File: config.mk
export PLATFORM = asap7
export DESIGN_NAME = verify_cmp
export DESIGN_NICKNAME = d
export VERILOG_FILES = /design/src/rtl/verify_cmp.sv
export SDC_FILE = /design/constraint.sdc
export NUM_CORES = 1
export LEC_CHECK = 0
export BUFFER_PORTS_ARGS = -buffer_cell BUFx2_ASAP7_75t_R
export CAP_MARGIN = 20
export CELL_PAD_IN_SITES_DETAIL_PLACEMENT = 1
export CELL_PAD_IN_SITES_GLOBAL_PLACEMENT = 2
export CORE_MARGIN = 1
export CORE_UTILIZATION = 42
export CORNER = BC
export DETAILED_ROUTE_END_ITERATION = 7
export PLACE_DENSITY = 0.84
export SLEW_MARGIN = 25
export SYNTH_ARGS = -nofsm -noshare
export SYNTH_HDL_FRONTEND = slang
export SYNTH_SLANG_ARGS = --single-unit
File: constraint.sdc
# times in ps, capacitances in fF
create_clock -name clk -period 706 [get_ports clk]
set_clock_uncertainty 20 [all_clocks]
set_input_delay 105.9 -clock clk [delete_from_list [all_inputs] [get_ports clk]]
set_output_delay 105.9 -clock clk [all_outputs]
set_load 5 [all_outputs]
File: src/rtl/verify_cmp.sv
// verify_cmp: constant-time block comparator for the FO re-encryption check.
// Reads len word pairs (A at base_a+i, B at base_b+i, A first) from a shared
// memory and reports whether every pair is equal; the final pair's difference
// is filtered through last_mask. Completion time depends only on len and
// RD_LAT, never on the data.
// Ports:
//   clk, rst          rising-edge clock, synchronous active-low reset
//   start             one-cycle request, honoured only in IDLE or DONE
//   len, base_a,
//   base_b, last_mask operands, captured together with start
//   rd_en, rd_addr    memory read request (registered)
//   din               memory read data, valid RD_LAT cycles after the request
//   busy, done        operation in flight / result available (level)
//   verify_true       1 when the blocks match; only meaningful with done
module verify_cmp #(
    parameter int DATA_W = 64,
    parameter int ADDR_W = 9,
    parameter int LEN_W  = 10,
    parameter int RD_LAT = 1
) (
    input  logic              clk,
    input  logic              rst,
    input  logic              start,
    input  logic [LEN_W-1:0]  len,
    input  logic [ADDR_W-1:0] base_a,
    input  logic [ADDR_W-1:0] base_b,
    input  logic [DATA_W-1:0] last_mask,
    output logic              rd_en,
    output logic [ADDR_W-1:0] rd_addr,
    input  logic [DATA_W-1:0] din,
    output logic              busy,
    output logic              done,
    output logic              verify_true
);

    typedef enum logic [2:0] {
        IDLE  = 3'd0,
        ISSUE = 3'd1,
        DRAIN = 3'd2,
        FINAL = 3'd3,
        DONE  = 3'd4
    } state_t;

    localparam logic [ADDR_W-1:0] ADDR_ONE = {{(ADDR_W-1){1'b0}}, 1'b1};
    localparam logic [LEN_W-1:0]  LEN_ONE  = {{(LEN_W-1){1'b0}}, 1'b1};
    localparam logic [LEN_W-1:0]  LEN_ZERO = {LEN_W{1'b0}};
    localparam logic [DATA_W-1:0] ALL_ONES = {DATA_W{1'b1}};
    localparam logic [DATA_W-1:0] ALL_ZERO = {DATA_W{1'b0}};
    // Tag stages that still have to reach the output stage.
    localparam logic [RD_LAT-1:0] PEND_MASK = {RD_LAT{1'b1}} >> 1'b1;

    state_t              state_r, state_nxt_s;
    logic [LEN_W-1:0]    len_r, len_nxt_s;
    logic [LEN_W-1:0]    idx_r, idx_nxt_s;
    logic                phase_b_r, phase_b_nxt_s;
    logic [ADDR_W-1:0]   ptr_a_r, ptr_a_nxt_s;
    logic [ADDR_W-1:0]   ptr_b_r, ptr_b_nxt_s;
    logic [DATA_W-1:0]   mask_r, mask_nxt_s;
    logic [DATA_W-1:0]   acc_r, acc_nxt_s;
    logic [DATA_W-1:0]   hold_r, hold_nxt_s;
    logic [RD_LAT-1:0]   tag_v_r, tag_v_nxt_s;
    logic [RD_LAT-1:0]   tag_b_r, tag_b_nxt_s;
    logic [RD_LAT-1:0]   tag_l_r, tag_l_nxt_s;
    logic                rd_en_r, rd_en_nxt_s;
    logic [ADDR_W-1:0]   rd_addr_r, rd_addr_nxt_s;
    logic                busy_r, busy_nxt_s;
    logic                done_r, done_nxt_s;
    logic                vt_r, vt_nxt_s;
    logic                last_s;
    logic                pend_s;
    logic                ret_v_s, ret_b_s, ret_l_s;

    assign rd_en       = rd_en_r;
    assign rd_addr     = rd_addr_r;
    assign busy        = busy_r;
    assign done        = done_r;
    assign verify_true = vt_r;

    // The in-flight read is the final pair when its word index is len-1.
    assign last_s  = (idx_r == (len_r - LEN_ONE));
    assign pend_s  = |(tag_v_r & PEND_MASK);
    assign ret_v_s = tag_v_r[RD_LAT-1];
    assign ret_b_s = tag_b_r[RD_LAT-1];
    assign ret_l_s = tag_l_r[RD_LAT-1];

    // Next-state, next-output, return-tag and accumulator logic.
    always_comb begin
        state_nxt_s   = state_r;
        len_nxt_s     = len_r;
        idx_nxt_s     = idx_r;
        phase_b_nxt_s = phase_b_r;
        ptr_a_nxt_s   = ptr_a_r;
        ptr_b_nxt_s   = ptr_b_r;
        mask_nxt_s    = mask_r;
        acc_nxt_s     = acc_r;
        hold_nxt_s    = hold_r;
        rd_en_nxt_s   = 1'b0;
        rd_addr_nxt_s = rd_addr_r;
        busy_nxt_s    = busy_r;
        done_nxt_s    = done_r;
        vt_nxt_s      = vt_r;

        // Tag of the read presented this cycle enters stage 0.
        tag_v_nxt_s    = tag_v_r << 1'b1;
        tag_b_nxt_s    = tag_b_r << 1'b1;
        tag_l_nxt_s    = tag_l_r << 1'b1;
        tag_v_nxt_s[0] = rd_en_r;
        tag_b_nxt_s[0] = phase_b_r;
        tag_l_nxt_s[0] = last_s;

        // Returning data: A words are parked, B words fold their masked
        // difference into the sticky accumulator (no early exit).
        if (ret_v_s && !ret_b_s) begin
            hold_nxt_s = din;
        end else if (ret_v_s && ret_b_s) begin
            acc_nxt_s = acc_r | ((hold_r ^ din) & (ret_l_s ? mask_r : ALL_ONES));
        end else begin
            hold_nxt_s = hold_r;
        end

        case (state_r)
            IDLE, DONE: begin
                if (start) begin
                    len_nxt_s     = len;
                    mask_nxt_s    = last_mask;
                    acc_nxt_s     = ALL_ZERO;
                    idx_nxt_s     = LEN_ZERO;
                    phase_b_nxt_s = 1'b0;
                    rd_addr_nxt_s = base_a;
                    ptr_a_nxt_s   = base_a + ADDR_ONE;
                    ptr_b_nxt_s   = base_b;
                    busy_nxt_s    = 1'b1;
                    done_nxt_s    = 1'b0;
                    vt_nxt_s      = 1'b0;
                    if (len != LEN_ZERO) begin
                        rd_en_nxt_s = 1'b1;
                        state_nxt_s = ISSUE;
                    end else begin
                        state_nxt_s = FINAL;
                    end
                end else begin
                    state_nxt_s = state_r;
                end
            end
            ISSUE: begin
                if (!phase_b_r) begin
                    rd_en_nxt_s   = 1'b1;
                    rd_addr_nxt_s = ptr_b_r;
                    ptr_b_nxt_s   = ptr_b_r + ADDR_ONE;
                    phase_b_nxt_s = 1'b1;
                end else if (last_s) begin
                    state_nxt_s = DRAIN;
                end else begin
                    rd_en_nxt_s   = 1'b1;
                    rd_addr_nxt_s = ptr_a_r;
                    ptr_a_nxt_s   = ptr_a_r + ADDR_ONE;
                    idx_nxt_s     = idx_r + LEN_ONE;
                    phase_b_nxt_s = 1'b0;
                end
            end
            DRAIN: begin
                // Leave once only the output stage can still hold a return;
                // that return is folded in on the same edge.
                if (!pend_s) begin
                    state_nxt_s = FINAL;
                end else begin
                    state_nxt_s = DRAIN;
                end
            end
            FINAL: begin
                vt_nxt_s    = (acc_r == ALL_ZERO);
                done_nxt_s  = 1'b1;
                busy_nxt_s  = 1'b0;
                state_nxt_s = DONE;
            end
            default: begin
                state_nxt_s = IDLE;
            end
        endcase
    end

    // State, operand, datapath and output registers with synchronous reset.
    always_ff @(posedge clk) begin
        if (!rst) begin
            state_r   <= IDLE;
            len_r     <= LEN_ZERO;
            idx_r     <= LEN_ZERO;
            phase_b_r <= 1'b0;
            ptr_a_r   <= {ADDR_W{1'b0}};
            ptr_b_r   <= {ADDR_W{1'b0}};
            mask_r    <= ALL_ZERO;
            acc_r     <= ALL_ZERO;
            hold_r    <= ALL_ZERO;
            tag_v_r   <= {RD_LAT{1'b0}};
            tag_b_r   <= {RD_LAT{1'b0}};
            tag_l_r   <= {RD_LAT{1'b0}};
            rd_en_r   <= 1'b0;
            rd_addr_r <= {ADDR_W{1'b0}};
            busy_r    <= 1'b0;
            done_r    <= 1'b0;
            vt_r      <= 1'b0;
        end else begin
            state_r   <= state_nxt_s;
            len_r     <= len_nxt_s;
            idx_r     <= idx_nxt_s;
            phase_b_r <= phase_b_nxt_s;
            ptr_a_r   <= ptr_a_nxt_s;
            ptr_b_r   <= ptr_b_nxt_s;
            mask_r    <= mask_nxt_s;
            acc_r     <= acc_nxt_s;
            hold_r    <= hold_nxt_s;
            tag_v_r   <= tag_v_nxt_s;
            tag_b_r   <= tag_b_nxt_s;
            tag_l_r   <= tag_l_nxt_s;
            rd_en_r   <= rd_en_nxt_s;
            rd_addr_r <= rd_addr_nxt_s;
            busy_r    <= busy_nxt_s;
            done_r    <= done_nxt_s;
            vt_r      <= vt_nxt_s;
        end
    end

endmodule

==> results.json, run 1 <==
{
  "drv_cap": 0,
  "area_growth_pct": 10.75,
  "fillers": 2608,
  "crit_arrival_ps": 451,
  "yosys.area_share.simple_pct": 15.81,
  "synth_fa_ha_area_share_pct": 0,
  "fin_crit_ps": 398.2,
  "vias_per_cell": 7.471,
  "syn_area_sq_um": 172.2,
  "gp_congestion": 0.5381,
  "endpoint_kind": "register",
  "start_kind": "register",
  "seq_area_sq_um": 72.90,
  "rrSetupSlack_ps": 308,
  "grt_max_degree": 76,
  "slew_headroom_pct": 36.44,
  "ys_seq_elements": 250,
  "min_to": "rd_addr[2]",
  "tns_ps": 0,
  "die_h_um": 22.25,
  "grtUsagem2_pct": 21.57,
  "min_path_type": "reg2reg",
  "drc_errors": 0,
  "max_freq_mhz": 2512,
  "cts.repair.resized": 0,
  "core_region_area_sq_um": 403.5,
  "io_pins": 172,
  "period_share_pct": 56.40,
  "outcome": "completed",
  "p_leak_nw": 127.6,
  "final_common_cell": "DFFHQNx1",
  "die_area_sq_um": 495.1,
  "htreeDepth": 1,
  "clock_latency_ps": 76,
  "min_from": "rd_addr[2]",
  "placed_cell_area_sq_um": 183.6,
  "final_util_pct": 47.28,
  "initial_utilization_pct": 42.69,
  "use_m3_pct": 18.15,
  "rsz0062_at_grt": "no",
  "finalNetCount": 1569,
  "synth_flop_cell": "DFFHQNx1",
  "drt-total-wl_um": 3782,
  "num_rows": 74,
  "synth_nets": 1444,
  "synth_comb_area_leader": "compound AO/OA/AOI/OAI gates",
  "die_w_um": 22.25,
  "finalHoldWorstSlack_ps": 22.51,
  "critical_path.max_fanout": 57,
  "diodes": 0,
  "cts_tree": "built",
  "via_count": 11759,
  "first_pass_iters": 4,
  "worst_pin_slew_ps": 203.4,
  "ctsHoldBuffers": 0,
  "p_per_area_nw_per_um2": 8356,
  "dp_hpwl_um": 2513,
  "first_iter_violations": 264,
  "grt_pass1_vias": 11493,
  "synth-compound-area-share_pct": 25.89,
  "synth_xor_area_share_pct": 7.466,
  "worst_slack_ps": 307.8,
  "synth_cell_types": 42,
  "slew_viol_final": 0,
  "crit_required_ps": 758,
  "syn_inst": 1285,
  "setup_violations": 0,
  "use_m4_pct": 2.184,
  "overflow": 0,
  "clock-sinks": 250,
  "synth.avg_cell_area_sq_um": 0.1340,
  "multiInputGateArea_sq_um": 84.84,
  "rr_worst_depth": 5,
  "ir_drop_mv": 1.960,
  "ant_nets": 0,
  "root_buffer": "BUFx4",
  "worstSetupPathType": "reg2reg",
  "cts_buffers": 29,
  "dpl_worst_slack_ps": 312.5,
  "clk_pin_slew_worst_paths_ps": 13,
  "place.port_buffers": 171,
  "yosys_warnings": 1,
  "r2r_start": "state_r[0]",
  "r2r-end": "len_r[0]",
  "hold_viol_final": 0,
  "grt_pass1_wl_um": 5982,
  "postCtsSetupBuffers": 0,
  "grt.busiest_layer": "M2",
  "wire_per_inst_um": 2.403,
  "cts_buffer_depth": 3,
  "synth-async-reset-ratio_pct": 0,
  "design_area_sq_um": 190.8,
  "hold_path_depth": 1,
  "drive_above_1_share_pct": 51.54,
  "yosysSeqAreaShare_pct": 42.32,
  "most-common-layout-cells": "250 x DFFHQNx1, 221 x OA211x2, 184 x INVx1",
  "grt_util_all_layers_pct": 9.070
}
through the flow:
stage,instances,power (mW)
floorplan,1285,1.125
global placement,1524,1.193
detailed placement,1525,1.197
CTS,1572,1.601
global route,1574,1.646
finish,1574,1.594
synth_stat cells, types with 2 or more instances:
library cell / n / area, sq um
AO32x1: 5 / 0.5832
AO21x2: 8 / 0.8165
XNOR2x1: 2 / 0.3499
AND5x1: 11 / 1.283
AOI211x1: 7 / 1.225
AO31x2: 6 / 1.400
BUFx2: 83 / 6.051
NOR3x1: 2 / 0.3208
OR3x1: 19 / 1.662
OR2x2: 72 / 6.299
NOR2x1: 6 / 0.5249
BUFx6f: 2 / 0.2916
AO22x1: 3 / 0.3937
AND3x1: 21 / 1.837
DFFHQNx1: 250 / 72.90
AOI21x1: 9 / 1.050
OA211x2: 221 / 25.78
XNOR2x2: 72 / 11.55
AND2x2: 24 / 2.100
AND4x1: 31 / 3.164
NAND2x1: 92 / 8.048
AO21x1: 24 / 2.100
INVx1: 184 / 8.048
OA21x2: 87 / 8.879
XOR2x2: 6 / 0.9623
OR4x1: 11 / 1.123
OAI21x1: 10 / 1.166
OR5x1: 3 / 0.3499
state kept, by name (all words and copies together) (netlist names):
name	cells
acc_r	64
busy	1
done	1
hold_r	64
idx_r	10
len_r	10
mask_r	64
phase_b_r	1
ptr_a_r	9
ptr_b_r	9
rd_addr	9
rd_en	1
ret_b_s	1
ret_l_s	1
ret_v_s	1
state_r	3
verify_true	1
final cells by class:
type	instances	area share, %
multi-input cells	763	44.47
flip-flops and latches	250	38.21
repair buffers	181	7.368
inverters	185	4.249
clock buffers	46	3.393
well taps	148	2.262
clock inverters	1	0.03821
cell families (layout without fill, tap and decap cells):
kind of cell,count (synthesis),in the layout
buffers and inverters,272,413
AND/OR/NAND/NOR,296,296
XOR/XNOR,80,80
flip-flops,250,250
AO/OA/AOI/OAI,387,387
how the worst max path moves through the flow:
| stage | slack, ps | start | cells after the start | end |
|---|---|---|---|---|
| 3_3_place_gp | 271 | rst | 5 | acc_r[35] |
| 4_1_cts | 318 | state_r[0] | 6 | idx_r[9] |
| 6_report | 308 | state_r[0] | 5 | len_r[0] |
| 3_5_place_dp | 312 | start | 8 | ptr_b_r[2] |
| 5_1_grt | 294 | state_r[0] | 5 | len_r[0] |
| 2_1_floorplan | 423 | start | 7 | rd_addr[0] |
routing by layer:
| layer | wire length [um] | vias to the layer above |
|---|---|---|
| M1 | - | 4662 |
| M2 | 1634 | 6497 |
| M3 | 1759 | 466 |
| M4 | 260 | 134 |
| M5 | 127 | 0 |
| M6 | 0 | 0 |
| M7 | 0 | - |
critical path, stage by stage, from the launching register on:
cell	delay, ps
DFFHQNx1	66
INVx1	47
OR3x2	76
BUFx3	66
OR2x2	33
OA211x2	25
power by group:
group	internal (mW)	switching, mW
Clock	0.224	0.189
Combinational	0.249	0.223
Sequential	0.656	0.0525
Total	1.13	0.465
(Power assumes the default switching activity.)
==> run 2: changes to the inputs <==
--- a/config.mk
+++ b/config.mk
@@ -10,10 +10,10 @@
 export CELL_PAD_IN_SITES_DETAIL_PLACEMENT = 1
 export CELL_PAD_IN_SITES_GLOBAL_PLACEMENT = 2
 export CORE_MARGIN = 1
-export CORE_UTILIZATION = 42
+export CORE_UTILIZATION = 39
 export CORNER = BC
 export DETAILED_ROUTE_END_ITERATION = 7
-export PLACE_DENSITY = 0.84
+export PLACE_DENSITY = 0.79
 export SLEW_MARGIN = 25
 export SYNTH_ARGS = -nofsm -noshare
 export SYNTH_HDL_FRONTEND = slang
==> constraint.sdc (replaced) <==
# times in ps, capacitances in fF
create_clock -name clk -period 377 [get_ports clk]
set_clock_uncertainty 20 [all_clocks]
set_input_delay 56.55 -clock clk [delete_from_list [all_inputs] [get_ports clk]]
set_output_delay 56.55 -clock clk [all_outputs]
set_load 5 [all_outputs]
==> results.json, run 2 (synthesis results as in run 1) <==
{
  "fin_crit_ps": 312.5,
  "die_w_um": 23.02,
  "hold_viol_final": 0,
  "critPathSlowestCell": "DFFHQNx1",
  "grt_util_all_layers_pct": 9.485,
  "initial_utilization_pct": 39.54,
  "top_regs": "acc_r: 64 flops, hold_r: 64 flops, mask_r: 64 flops",
  "via_count": 12948,
  "p_total_mw": 3.047,
  "clk_pin_slew_worst_paths_ps": 12,
  "critical_path.max_fanout": 16,
  "wire_per_inst_um": 2.328,
  "drive_above_1_share_pct": 58.50,
  "fin_cells": 1819,
  "finalNetCount": 1811,
  "drc_errors": 0,
  "fillers": 2880,
  "period_share_pct": 82.90,
  "worst_pin_slew_ps": 153.8,
  "min_path_type": "in2reg",
  "clock-sinks": 250,
  "place.port_buffers": 171,
  "vias_per_cell": 7.118,
  "io_pins": 172,
  "grt_max_degree": 99,
  "r2r-end": "ptr_b_r[3]",
  "final_util_pct": 47.81,
  "rsz0062_at_grt": "no",
  "power_switching_share_pct": 29.20,
  "crit_start": "state_r[0]",
  "worstSetupPathType": "reg2reg",
  "dp_hpwl_um": 2620,
  "die_area_sq_um": 529.7,
  "clkPwrFrac_pct": 25.7,
  "pwr-share-seq_pct": 43.2,
  "outcome": "completed",
  "most-common-layout-cells": "411 x BUFx2, 250 x DFFHQNx1, 221 x OA211x2",
  "p_leak_nw": 137.9,
  "grt_pass1_wl_um": 6655,
  "rr_worst_depth": 7,
  "diodes": 0,
  "start_kind": "register",
  "cts_tree": "built",
  "slew_headroom_pct": 51.93,
  "setup_violations": 0,
  "first_iter_violations": 278,
  "core_region_area_sq_um": 435.6,
  "overflow": 0,
  "num_rows": 77,
  "grt_pass1_vias": 12705,
  "cp_cell_sequence": "INVx1 -> OR3x2 -> NAND2x1 -> NAND2x1 -> AO21x1 -> AO32x1 -> AND2x2",
  "endpoint": "ptr_b_r[3]",
  "endpoint_kind": "register",
  "combPwrFrac_pct": 31.1,
  "crit_path_max_incr_delay_ps": 63,
  "cts_buffers": 30,
  "final_common_cell": "BUFx2",
  "r2r_start": "state_r[0]",
  "ant_nets": 0,
  "drt-total-wl_um": 4235,
  "cpMostUsedCell": "NAND2x1",
  "clock_latency_ps": 76,
  "cts_buffer_depth": 3,
  "ir_drop_mv": 4.246,
  "p_per_area_nw_per_um2": 14630,
  "htreeDepth": 1,
  "slew_viol_final": 0,
  "rrSetupSlack_ps": 64,
  "p_sw_mw": 0.8898,
  "tns_ps": 0,
  "first_pass_iters": 4,
  "crit_required_ps": 430,
  "drv_cap": 0,
  "gp_congestion": 0.5508,
  "max_freq_mhz": 3200,
  "area_growth_pct": 20.90,
  "crit_arrival_ps": 366,
  "multiInputGateArea_sq_um": 84.84,
  "dpl.cell_count": 1542,
  "seq_area_sq_um": 72.90,
  "intPower_mw": 2.157,
  "die_h_um": 23.02,
  "root_buffer": "BUFx4"
}
run 2: area by class of cell:
class / count / area share, %
flip-flops and latches: 250 / 35.01
repair buffers: 422 / 15.05
well taps: 154 / 2.156
clock buffers: 45 / 3.151
inverters: 185 / 3.893
multi-input cells: 763 / 40.74
run 2: worst min path at each step:
stage	cells after the start	endpoint	from	slack [ps]
after floorplan	1	rd_addr[2]	rd_addr[2]	19
after global placement	1	rd_addr[7]	rd_addr[7]	21
after detailed placement	1	rd_addr[6]	rd_addr[6]	21
final	4	len_r[3]	len[3]	7
after global routing	4	len_r[9]	len[9]	0.04
after CTS	5	ptr_b_r[8]	base_b[8]	1
run 2: metal layers:
layer | vias to the layer above | wire, um | global-route usage, %
M1 | 5143 | - | -
M2 | 7133 | 1789 | 22.67
M3 | 556 | 2026 | 19.46
M4 | 116 | 282 | 2.042
M5 | 0 | 136 | 1.914
M6 | 0 | 0 | 0
M7 | - | 0 | 0
run 2: per-stage QoR:
| step | hold slack (ps) | setup slack [ps] | area [sq um] |
|---|---|---|---|
| floorplan | 19.02 | 117.9 | 172.2 |
| global placement | 21.25 | 68.79 | 184.8 |
| detailed placement | 20.64 | 65.63 | 184.8 |
| CTS | 1.046 | 67.22 | 208.0 |
| global route | 0.03555 | 51.11 | 208.2 |
| finish | 6.513 | 64.48 | 208.2 |
run 2: repair_timing:
action | in CTS | in global routing
resized for setup | 0 | 0
setup endpoints to repair | 0 | 0
hold buffers | 228 | 4
endpoints found under the hold margin | 155 | 4
setup buffers | 0 | 0
run 2: worst max-delay path, delay by kind of cell, from the launching register on:
kind | cells | cell delay (ps)
compound gates | 2 | 43
simple gates | 4 | 132
flops | 1 | 63
buf+inv | 1 | 45
run 2: power by group through the flow:
stage                     clock network, mW  registers [mW]  logic [mW]
final                                 0.783            1.32       0.948
after global routing                  0.832            1.32       0.995
after CTS                             0.797            1.32       0.949
after detailed placement                  0            1.35       0.892
after global placement                    0            1.35       0.885
after floorplan                           0            1.34       0.770
